===== config.mk =====
export PLATFORM = ihp-sg13g2
export DESIGN_NAME = priority_encoder_8to3
export DESIGN_NICKNAME = d
export VERILOG_FILES = /design/src/rtl/priority_encoder_pkg.sv /design/src/rtl/priority_encoder_8to3_pri_find8.sv /design/src/rtl/priority_encoder_8to3.sv
export SDC_FILE = /design/constraint.sdc
export NUM_CORES = 1
export LEC_CHECK = 0
export ABC_CLOCK_PERIOD_IN_PS = 2650
export BUFFER_PORTS_ARGS = -buffer_cell sg13g2_buf_2
export CORE_UTILIZATION = 50
export DETAILED_ROUTE_END_ITERATION = 12
export PLACE_DENSITY = 0.71
export SLEW_MARGIN = 5
export SYNTH_ARGS = -nofsm -noshare
export SYNTH_HDL_FRONTEND = slang
export SYNTH_HIERARCHICAL = 1
export SYNTH_SLANG_ARGS = --single-unit

===== constraint.sdc =====
create_clock -name clk -period 2.65 [get_ports clk]
set_clock_uncertainty 0.15 [all_clocks]
set_input_delay 0.53 -clock clk [delete_from_list [all_inputs] [get_ports clk]]
set_output_delay 0.53 -clock clk [all_outputs]
set_load 0.02 [all_outputs]

===== src/rtl/priority_encoder_pkg.sv =====
// Shared types and helpers for the 8-to-3 priority encoder.
package priority_encoder_pkg;

    localparam int N  = 8;
    localparam int CW = 3;

    typedef enum logic {
        IDLE,
        PRESENT
    } state_t;

    function automatic logic [N-1:0] code_onehot(input logic [CW-1:0] c);
        logic [N-1:0] m;
        m = '0;
        m[c] = 1'b1;
        return m;
    endfunction

endpackage


===== src/rtl/priority_encoder_8to3_pri_find8.sv =====
// Combinational finder over an 8-bit vector starting at a given index.
// Searches downward by default, upward when PRIORITY_ENCODER_RR_EN is defined.
module pri_find8
    import priority_encoder_pkg::*;
(
    input  logic [N-1:0]  vec,
    input  logic [CW-1:0] start,
    output logic [CW-1:0] idx,
    output logic          found
);

    logic [CW-1:0] k;

    always_comb begin
        idx   = '0;
        found = 1'b0;
        k     = '0;
        for (int unsigned i = 0; i < N; i++) begin
`ifdef PRIORITY_ENCODER_RR_EN
            k = start + CW'(i);
`else
            k = start - CW'(i);
`endif
            if (!found && vec[k]) begin
                idx   = k;
                found = 1'b1;
            end
        end
    end

endmodule


===== src/rtl/priority_encoder_8to3.sv =====
// Sticky-pending 8-to-3 priority encoder with valid/ready code output.
// Define PRIORITY_ENCODER_RR_EN for round-robin instead of fixed priority.
module priority_encoder_8to3
    import priority_encoder_pkg::*;
(
    input  logic          clk,
    input  logic          rst,
    input  logic          en,
    input  logic [N-1:0]  req,
    output logic [CW-1:0] code,
    output logic          valid,
    input  logic          ready,
    output logic [N-1:0]  pend,
    output logic          busy
);

    state_t        state_q, state_d;
    logic [CW-1:0] code_q, code_d;
    logic          valid_q, valid_d;
    logic [N-1:0]  pend_q, pend_d;

    logic          hs;
    logic [N-1:0]  clr_mask;
    logic [N-1:0]  rem;
    logic [CW-1:0] start;
    logic [CW-1:0] win_idx;
    logic          win_found;

    assign hs       = valid_q && ready;
    assign clr_mask = hs ? code_onehot(code_q) : '0;
    // In IDLE clr_mask is zero, so rem is simply pend and one finder serves both states.
    assign rem      = pend_q & ~clr_mask;
    assign pend_d   = rem | (en ? req : '0);

`ifdef PRIORITY_ENCODER_RR_EN
    logic [CW-1:0] last_q, last_d;

    assign last_d = hs ? code_q : last_q;
    assign start  = last_d + CW'(1);

    always_ff @(posedge clk) begin
        if (rst) last_q <= '1;
        else     last_q <= last_d;
    end
`else
    assign start = '1;
`endif

    pri_find8 u_find (
        .vec   (rem),
        .start (start),
        .idx   (win_idx),
        .found (win_found)
    );

    always_comb begin
        state_d = state_q;
        code_d  = code_q;
        valid_d = valid_q;
        unique case (state_q)
            IDLE: begin
                if (win_found) begin
                    code_d  = win_idx;
                    valid_d = 1'b1;
                    state_d = PRESENT;
                end
            end
            PRESENT: begin
                if (hs) begin
                    if (win_found) begin
                        code_d = win_idx;
                    end else begin
                        valid_d = 1'b0;
                        state_d = IDLE;
                    end
                end
            end
            default: begin
                state_d = IDLE;
                valid_d = 1'b0;
            end
        endcase
    end

    always_ff @(posedge clk) begin
        if (rst) begin
            state_q <= IDLE;
            code_q  <= '0;
            valid_q <= 1'b0;
            pend_q  <= '0;
        end else begin
            state_q <= state_d;
            code_q  <= code_d;
            valid_q <= valid_d;
            pend_q  <= pend_d;
        end
    end

    assign code  = code_q;
    assign valid = valid_q;
    assign pend  = pend_q;
    assign busy  = (pend_q != '0) || valid_q;

endmodule

After elaboration in Yosys (flattened, before gate mapping)
Cells that the tools add are included.
- bits in registers: 13
- logic and storage cells: 62
- bits of input ports: 12
- reductions and logical operators: 19
- bitwise gates (word level): 4
- mux-type cells: 30
- equal/unequal tests: 3
- $lt $le $gt $ge: 2
- operators by type and width (operator ; number):
    2-to-1 mux 3 bit ; 10
    2-to-1 mux 8 bit ; 2
    2-to-1 mux 1 bit ; 14
    logical AND 1 bit ; 9
    AND 8 bit ; 1
    inverter 8 bit ; 1
    OR 8 bit ; 1
    nonzero test 8 bit ; 1
    zero test 1 bit ; 7
    one-hot mux 3 bit (2 select lines) ; 1
    less-than comparator 3 x 4 -> 1 bit, second input constant ; 1
    != test 2 x 1 -> 1 bit, second input constant ; 2
    one-hot mux 1 bit (2 select lines) ; 2
    demux 1 bit (select 3 bit) ; 1
    >= comparator 3 x 1 -> 1 bit, second input constant ; 1
    AND reduction 3 bit ; 1
    != test 2 bit, second input constant ; 1
    logical OR 1 bit ; 1
    inverter 1 bit ; 1

Longest topological paths before layout
Gate-level depths: netlist (run 1).
- depth after elaboration: 32
- depth in mapped cells: 12
- mapped depth without buffers: 12

Modules after synthesis
Netlist (run 1), hierarchy kept.
- modules (own cells, without submodules) (module ; seq. area each (µm²) ; cells an instance ; times used ; area each (µm²)):
    pri_find8 ; 0.0 ; 105 ; 1 ; 1435.0
    priority_encoder_8to3 ; 636.9 ; 79 ; 1 ; 1248.3

Worst setup path before layout (run 1)
No wires, ideal clock.
- path kind: in2reg
- start: input port ready
- end: register code_q[1] (netlist: code[1])
- path buffers: 0
- stages: 12
- required time: 2.382 ns
- path slack: 0.479 ns
- arrival: 1.903 ns
- cells stage by stage: nand2b_2 -> nor3_1 -> nor2b_1 -> mux2_2 -> mux2_2 -> mux2_2 -> or4_1 -> a21oi_1 -> nor3_1 -> nor4_1 -> nor2b_1 -> mux2_1
- elaborated cells between the ends (all ways): 38
- RTL lines (what ; line ; text):
    start: declaration ; priority_encoder_8to3.sv:12 ; input logic ready,
    logical AND 1 bit * ; priority_encoder_8to3.sv:29 ; assign hs = valid_q && ready;
    2-to-1 mux 8 bit * ; priority_encoder_8to3.sv:30 ; assign clr_mask = hs ? code_onehot(code_q) : '0;
    inverter 8 bit * ; priority_encoder_8to3.sv:32 ; assign rem = pend_q & ~clr_mask;
    AND 8 bit * ; priority_encoder_8to3.sv:32 ;
    net rem[4] ; priority_encoder_8to3.sv:24 ; logic [N-1:0] rem;
    logical AND 1 bit * ; priority_encoder_8to3_pri_find8.sv:24 ; if (!found && vec[k]) begin
    2-to-1 mux 1 bit ; priority_encoder_8to3_pri_find8.sv:24 ;
    zero test 1 bit ; priority_encoder_8to3_pri_find8.sv:24 ;
    [... 7 more ...] ; -- ;
    2-to-1 mux 1 bit ; priority_encoder_8to3_pri_find8.sv:24 ;
    zero test 1 bit ; priority_encoder_8to3_pri_find8.sv:24 ;
    logical AND 1 bit ; priority_encoder_8to3_pri_find8.sv:24 ;
    2-to-1 mux 3 bit * ; priority_encoder_8to3_pri_find8.sv:24 ;
    net win_idx[1] ; priority_encoder_8to3.sv:26 ; logic [CW-1:0] win_idx;
    2-to-1 mux 3 bit * ; priority_encoder_8to3.sv:62, priority_encoder_8to3.sv:70 ;
    2-to-1 mux 3 bit ; priority_encoder_8to3.sv:69 ; if (hs) begin
    one-hot mux 3 bit (2 select lines) * ; priority_encoder_8to3.sv:60 ; unique case (state_q)
    end signal: assignment ; priority_encoder_8to3.sv:93 ; code_q <= code_d;
    end: declaration ; priority_encoder_8to3.sv:18 ; logic [CW-1:0] code_q, code_d;
The timed path passes the listed nets; every way through them passes the cells marked *. The select of a mux whose other input is x is not followed.
A chain may end at the register's enable or synchronous reset.

Final worst setup path (run 1)
- start: input port ready
- end: register code_q[1] (netlist: code[1])
- elaborated cells between the ends (all ways): 38
- RTL lines (what ; line):
    logical AND 1 bit * ; priority_encoder_8to3.sv:29
    2-to-1 mux 8 bit * ; priority_encoder_8to3.sv:30
    inverter 8 bit * ; priority_encoder_8to3.sv:32
    AND 8 bit * ; priority_encoder_8to3.sv:32
    net rem[5] ; priority_encoder_8to3.sv:24
    logical AND 1 bit * ; priority_encoder_8to3_pri_find8.sv:24
    2-to-1 mux 1 bit ; priority_encoder_8to3_pri_find8.sv:24
    zero test 1 bit ; priority_encoder_8to3_pri_find8.sv:24
    [... 10 more ...] ; --
    2-to-1 mux 1 bit ; priority_encoder_8to3_pri_find8.sv:24
    zero test 1 bit ; priority_encoder_8to3_pri_find8.sv:24
    logical AND 1 bit ; priority_encoder_8to3_pri_find8.sv:24
    2-to-1 mux 3 bit * ; priority_encoder_8to3_pri_find8.sv:24
    net win_idx[1] ; priority_encoder_8to3.sv:26
    2-to-1 mux 3 bit * ; priority_encoder_8to3.sv:62, priority_encoder_8to3.sv:70
    2-to-1 mux 3 bit ; priority_encoder_8to3.sv:69
    one-hot mux 3 bit (2 select lines) * ; priority_encoder_8to3.sv:60
Marks and branches as above.

==> metrics.yaml, run 1 <==
p_switching_uw: 177
clockBufferDepth: 2
finish.net_count: 237
netlist_instances: 184
grt_use_total: 0.0609
cp_num_cells: 13
placementRows: 19
fp.dieH_um: 108
dp_worst_setup_slack_ps: 161
routedWlPerCell_um: 22.5
timing_worst_slew_pin_value_ps: 210
hold-path-cell-count: 2
power.share.sequential: 0.490
grt_setup_unrepaired: "false"
yosysSeqAreaShare: 0.237
antenna_violation_net_count_after_detailed_routing: 0
dp.final_hpwl_um: 4120
post_cts.resized_instances: 0
maximum_single_stage_delay_on_the_critical_path_ps: 250
drive_above_1_share: 0.219
list_of_cells_traversed_by_the_critical_path: "buf_2 > nand3b_1 > o21ai_1 > inv_1 > mux4_1 > nand2_1 > nand2_1 > or4_1 > a21oi_1 > nor3_1 > nor4_1 > nor2b_1 > mux2_1"
power.density_cell_area_nw_per_um2: 214
dp.cells: 220
vias_in_the_first_global_route: 1464
drtIter0Drc: 127
hold_fix_buffer_count_after_cts: 0
cts_setup_buffers: 0
drt-metal2-wl_um: 2730
crit_family: "simple AND/OR/NAND/NOR gates"
io_pins: 25
number_of_max_fanout_violations_in_the_final_report: 0
postSynth.topFlopCell: "sg13g2_dfrbpq_1"
worst_setup_path_category: "input pin to flop"
layout.cells.most_common: "sg13g2_buf_2"
yosysUniqueCellTypes: 38
routed-wl-metal4_um: 141
flow.area_growth_from_synthesis_pct: 9.40
cp_num_buf_inv: 2
finalPower_uw: 628
initial_cell_density_of_the_core: 0.512
finalWorstSetupSlack_ps: 309
crit_required_ps: 2560
globalRoute.totalOverflow: 0
report.final.setup_viol: 0
cp_common_cell: "sg13g2_nand2_1"
synthesis.yosys.warnings: 4
endpoint_kind: "flop"
worstPathMaxFanout: 6
chipWidth_um: 108
static-leakage-power_nw: 158
grt_start_max_net_pins: 26
hold_violations: 0
syn-cell-area_sq_um: 2680
die_area_sq_um: 11700
vias: 1405
relSlewSlack: 0.916
globalplace.congestion: 0.505
drt-vias-per-instance: 6.27
maxCapViolCount: 0
tritoncts.num_buffers: 3
share_clk_of_total_power: 0.137
cell_with_the_largest_stage_delay_on_the_worst_path: "sg13g2_mux4_1"
fin_setup_tns_ps: 0
cts.htree.levels: 1
clkSinkCount: 13
post-route-min-period_ps: 2340
most-common-layout-cells: "24 x sg13g2_buf_2, 17 x sg13g2_nand2_1, 16 x sg13g2_tiehi"
route.metal3.wl_um: 2170
grt_antenna_before_repair: 0
syn_avg_cell_area_sq_um: 14.6
holdCritPathClass: "flop to flop"
power.share.switching: 0.281
grt_pass1_wl_um: 8440
run_status: "finished clean"
min_period_over_period: 0.883
totalWireLength_um: 5040
worst-endpoint-arrival_ps: 2250
drt_pass1_iterations: 4
intPower_uw: 451
postLayoutCoreUtil: 0.560
timing.final.max_slew_violations: 0
comb_power_share: 0.373
clk_latency_ps: 180
r2r.worst_path.cells: 13
maxClockFrequency_mhz: 427
drt_drc_violations_left: 0
vdd.ir_drop.worst_mv: 1.51
clockRootBuffer: "sg13g2_buf_4"
antenna-diode-count: 0
critical_path.startpoint_type: "input pin"
clkTransAtPathRegs_ps: 50
ys_ff_latch: 13
cts_tree: "done"
final_cells: 224
core_sq_um: 5240
tap-cell-count: 0
placement.io_buffers: 24
-- Yosys cell counts (4+ instances only) --
library cell     instances  share of area
sg13g2_o21ai_1           9          0.030
sg13g2_nand3b_1          7          0.033
sg13g2_nor3_1            8          0.027
sg13g2_dfrbpq_1         13           0.24
sg13g2_mux4_1            7          0.099
sg13g2_mux2_1            4          0.027
sg13g2_nand3_1           8          0.027
sg13g2_nor4_1            8          0.032
sg13g2_mux2_2           12          0.089
sg13g2_nand2_1          17          0.046
sg13g2_inv_1            12          0.024
sg13g2_nor2_1           12          0.032
sg13g2_and2_1            6          0.020
sg13g2_nor2b_1          10          0.034
sg13g2_a21oi_1          12          0.041
sg13g2_a22oi_1           5          0.020
-- cells by family (layout without fill, tap and decap cells) --
logic type	count (synthesis)	count (layout)	synth area share
muxes	23	23	0.216
buffers and inverters	21	46	0.0866
xor gates and xnor gates	3	3	0.0162
other	1	16	0.00270
and+or+nand+nor	92	92	0.325
AOI/OAI and AO/OA	31	31	0.116
DFF	13	13	0.237
-- path summary, 6_finish.rpt --
path	from	endpoint	slack (ps)
setup / recovery	ready	code[1]$_SDFFE_PP0P_	310
hold / removal	pend[2]$_SDFF_PP0_	pend[2]$_SDFF_PP0_	200
setup reg to reg	code[1]$_SDFFE_PP0P_	code[1]$_SDFFE_PP0P_	410
hold reg to reg	pend[2]$_SDFF_PP0_	pend[2]$_SDFF_PP0_	200
-- metrics by stage --
stage	hold slack, ps	cell area [sq um]
floorplan	165	2790
global placement	176	2890
detailed placement	181	2890
CTS	197	2940
global route	225	2940
finish	198	2940
-- power by group through the flow --
stage                     combinational, mW  clock (mW)  sequential, mW
final                                 0.234      0.0858           0.308
after global routing                  0.258      0.0966           0.311
after CTS                             0.229      0.0882           0.309
after detailed placement              0.228           0           0.312
after global placement                0.226           0           0.311
after floorplan                       0.175           0           0.321
-- worst min-delay path: cells and delay by family, from the launching register on --
| kind | cells | cell delay [ps] |
|---|---|---|
| flops | 1 | 200 |
| compound gates | 2 | 120 |
-- sequential cells by signal (all words and copies together), names as in the netlist --
register,flops
code,3
state_q,1
pend,8
valid,1
-- routing by layer --
metal / vias to the layer above / track usage / share of wire
Metal5: - / 0 / 0
Metal2: 631 / 0.158 / 0.54
Metal3: 31 / 0.0923 / 0.43
Metal1: 743 / - / -
Metal4: 0 / 0.00244 / 0.028
-- cell type report --
class | count | area (sq um)
fillers | 300 | 2300
multi-input cells | 149 | 1810
flip-flops and latches | 13 | 637
repair buffers | 29 | 254
tie cells | 16 | 116
inverters | 13 | 72.6
clock buffers | 3 | 43.5
clock inverters | 1 | 5.44
Note: power is estimated with default switching activity, not from simulation.
==> run 2: changes to the inputs <==
--- a/config.mk
+++ b/config.mk
@@ -5,7 +5,7 @@
 export SDC_FILE = /design/constraint.sdc
 export NUM_CORES = 1
 export LEC_CHECK = 0
-export ABC_CLOCK_PERIOD_IN_PS = 2650
+export ABC_CLOCK_PERIOD_IN_PS = 2200
 export BUFFER_PORTS_ARGS = -buffer_cell sg13g2_buf_2
 export CORE_UTILIZATION = 50
 export DETAILED_ROUTE_END_ITERATION = 12
==> constraint.sdc (replaced) <==
create_clock -name clk -period 2.2 [get_ports clk]
set_clock_uncertainty 0.15 [all_clocks]
set_input_delay 0.44 -clock clk [delete_from_list [all_inputs] [get_ports clk]]
set_output_delay 0.44 -clock clk [all_outputs]
set_load 0.02 [all_outputs]
==> run 2 against run 1 <==
Net effect: highest routed layer unchanged; clock power rose by 19%; wire length is 9.7% higher; die area is the same; critical path depth unchanged; flip-flop and latch count unchanged; combinational power increased by 31%; worst hold slack got worse by 3.7 ps.
==> metrics.yaml, run 2 (synthesized netlist as in run 1, its figures left out) <==
globalplace.congestion: 0.497  # was 0.505
postLayoutCoreUtil: 0.596  # was 0.560
tap-cell-count: 0  # unchanged
most-common-layout-cells: "28 x sg13g2_buf_1, 25 x sg13g2_buf_2, 17 x sg13g2_nand2_1"  # was 24 x sg13g2_buf_2, 17 x sg13g2_nand2_1, 16 x sg13g2_tiehi
antenna_violation_net_count_after_detailed_routing: 0  # unchanged
maxClockFrequency_mhz: 485
dp.final_hpwl_um: 4510  # was 4120 um
cts.htree.levels: 1  # unchanged
drive_above_1_share: 0.210  # was 0.219
finalWorstSetupSlack_ps: 136  # was 309 ps
grt_setup_unrepaired: "false"  # unchanged
globalRoute.totalOverflow: 0  # unchanged
crit_required_ps: 2110  # was 2560 ps
critical_path.startpoint_type: "input pin"  # unchanged
placementRows: 19  # unchanged
antenna-diode-count: 0  # unchanged
drtIter0Drc: 93  # was 127
initial_cell_density_of_the_core: 0.512  # unchanged
worst_setup_path_category: "input pin to flop"  # unchanged
cp_common_cell: "sg13g2_nand2_1"  # unchanged
min_period_over_period: 0.938
grt_pass1_wl_um: 8890  # was 8440 um
vias: 1536  # was 1405
timing.final.max_slew_violations: 0  # unchanged
number_of_max_fanout_violations_in_the_final_report: 0  # unchanged
cell_with_the_largest_stage_delay_on_the_worst_path: "sg13g2_or4_1"  # was sg13g2_mux4_1
crit_family: "simple AND/OR/NAND/NOR gates"  # unchanged
drt_pass1_iterations: 4  # unchanged
largest_reg_flops: 8  # unchanged
power.density_cell_area_nw_per_um2: 250  # was 214 nW/um^2
die_area_sq_um: 11700  # unchanged
worstPathMaxFanout: 5  # was 6
grt_antenna_before_repair: 0  # unchanged
list_of_cells_traversed_by_the_critical_path: "buf_2 > nand3b_1 > o21ai_1 > inv_1 > mux4_1 > nand2_1 > nand2_1 > or4_1 > a21oi_2 > nor3_1 > nor4_1 > nor2b_1 > mux2_1"  # was buf_2 > nand3b_1 > o21ai_1 > inv_1 > mux4_1 > nand2_1 > nand2_1 > or4_1 > a21oi_1 > nor3_1 > nor4_1 > nor2b_1 > mux2_1
worst-endpoint-arrival_ps: 1970  # was 2250 ps
vias_in_the_first_global_route: 1467  # was 1464
flow.area_growth_from_synthesis_pct: 16.4  # was 9.40%
chipWidth_um: 108  # unchanged
clk_latency_ps: 170  # was 180 ps
finish.net_count: 261  # was 237
placement.io_buffers: 24  # unchanged
routedWlPerCell_um: 22.3  # was 22.5 um
clkSinkCount: 13  # unchanged
hold_violations: 0  # unchanged
maximum_single_stage_delay_on_the_critical_path_ps: 230  # was 250 ps
tritoncts.num_buffers: 3  # unchanged
cp_num_buf_inv: 2  # unchanged
timing_worst_slew_pin_value_ps: 175  # was 210 ps
totalWireLength_um: 5530  # was 5040 um
post-route-min-period_ps: 2060
report.final.setup_viol: 0  # unchanged
cts_tree: "done"  # unchanged
run_status: "finished clean"  # unchanged
io_pins: 25  # unchanged
relSlewSlack: 0.930  # was 0.916
seq_area_sq_um: 637  # unchanged
fp.dieH_um: 108  # unchanged
static-leakage-power_nw: 146  # was 158 nW
clkTransAtPathRegs_ps: 50  # about the same
layout.cells.most_common: "sg13g2_buf_1"  # was sg13g2_buf_2
grt_start_max_net_pins: 26  # unchanged
core_sq_um: 5240  # unchanged
drt_drc_violations_left: 0  # unchanged
clockBufferDepth: 2  # unchanged
maxCapViolCount: 0  # unchanged
dp_worst_setup_slack_ps: -69.9  # was 161 ps
clockRootBuffer: "sg13g2_buf_4"  # unchanged
fillerInstances: 304  # was 300
holdCritPathClass: "flop to flop"  # unchanged
drt-vias-per-instance: 6.19  # was 6.27
endpoint_kind: "flop"  # unchanged
grt_use_total: 0.0643  # was 0.0609
multi_input_area_sq_um: 1820  # was 1810 sq um
vdd.ir_drop.worst_mv: 2.93  # was 1.51 mV
==> run 2: cell types whose count changed in the layout (fill, tap and decap cells not counted), sizes merged <==
cell  delta
buf     +24
==> run 2: what timing repair did <==
item	4_1_cts	5_1_grt
hold buffers	0	0
setup endpoints to repair	0	3
resized for setup	0	2
setup buffers	0	3
==> run 2: power by group <==
group          internal (mW)  switching [mW]
registers              0.352          0.0211
clock network         0.0517          0.0504
logic                  0.153           0.153
==> run 2: worst register-to-register path: cells and delay by family, from the launching register on <==
family	cells	stage delay (ps)
flops	1	280
compound gates	1	80
mux	4	530
simple gates	7	820
==> run 2: final cells by class <==
cell class,instances,share of cell area
clock buffers,3,0.0139
clock inverters,1,0.00174
inverters,13,0.0232
multi-input cells,149,0.582
flip-flops and latches,13,0.204
tie cells,16,0.0372
repair buffers,53,0.138
==> run 2: per-layer routing <==
layer   part of all wire  wire length, um  track usage
Metal2              0.55             3050        0.175
Metal3              0.41             2270       0.0911
Metal4             0.038              210      0.00325
Metal5                 0                0            0
==> run 2: path summary, 6_finish.rpt <==
kind / start / to / slack, ps / depth (start not counted)
setup / recovery: ready / code[1]$_SDFFE_PP0P_ / 140 / 13
hold / removal: pend[0]$_SDFF_PP0_ / pend[0]$_SDFF_PP0_ / 190 / 2
setup reg to reg: valid$_SDFFE_PP0P_ / code[1]$_SDFFE_PP0P_ / 210 / 12
hold reg to reg: pend[0]$_SDFF_PP0_ / pend[0]$_SDFF_PP0_ / 190 / 2
==> run 2: through the flow <==
step	power [mW]	hold WS (ps)	setup TNS (ps)	area, sq um	std cells
floorplan	0.597	165	0	2790	199
global placement	0.662	177	-16.6	3040	241
detailed placement	0.671	182	-165	3040	241
CTS	0.775	195	0	3090	245
global route	0.827	221	0	3120	248
finish	0.781	195	0	3120	248
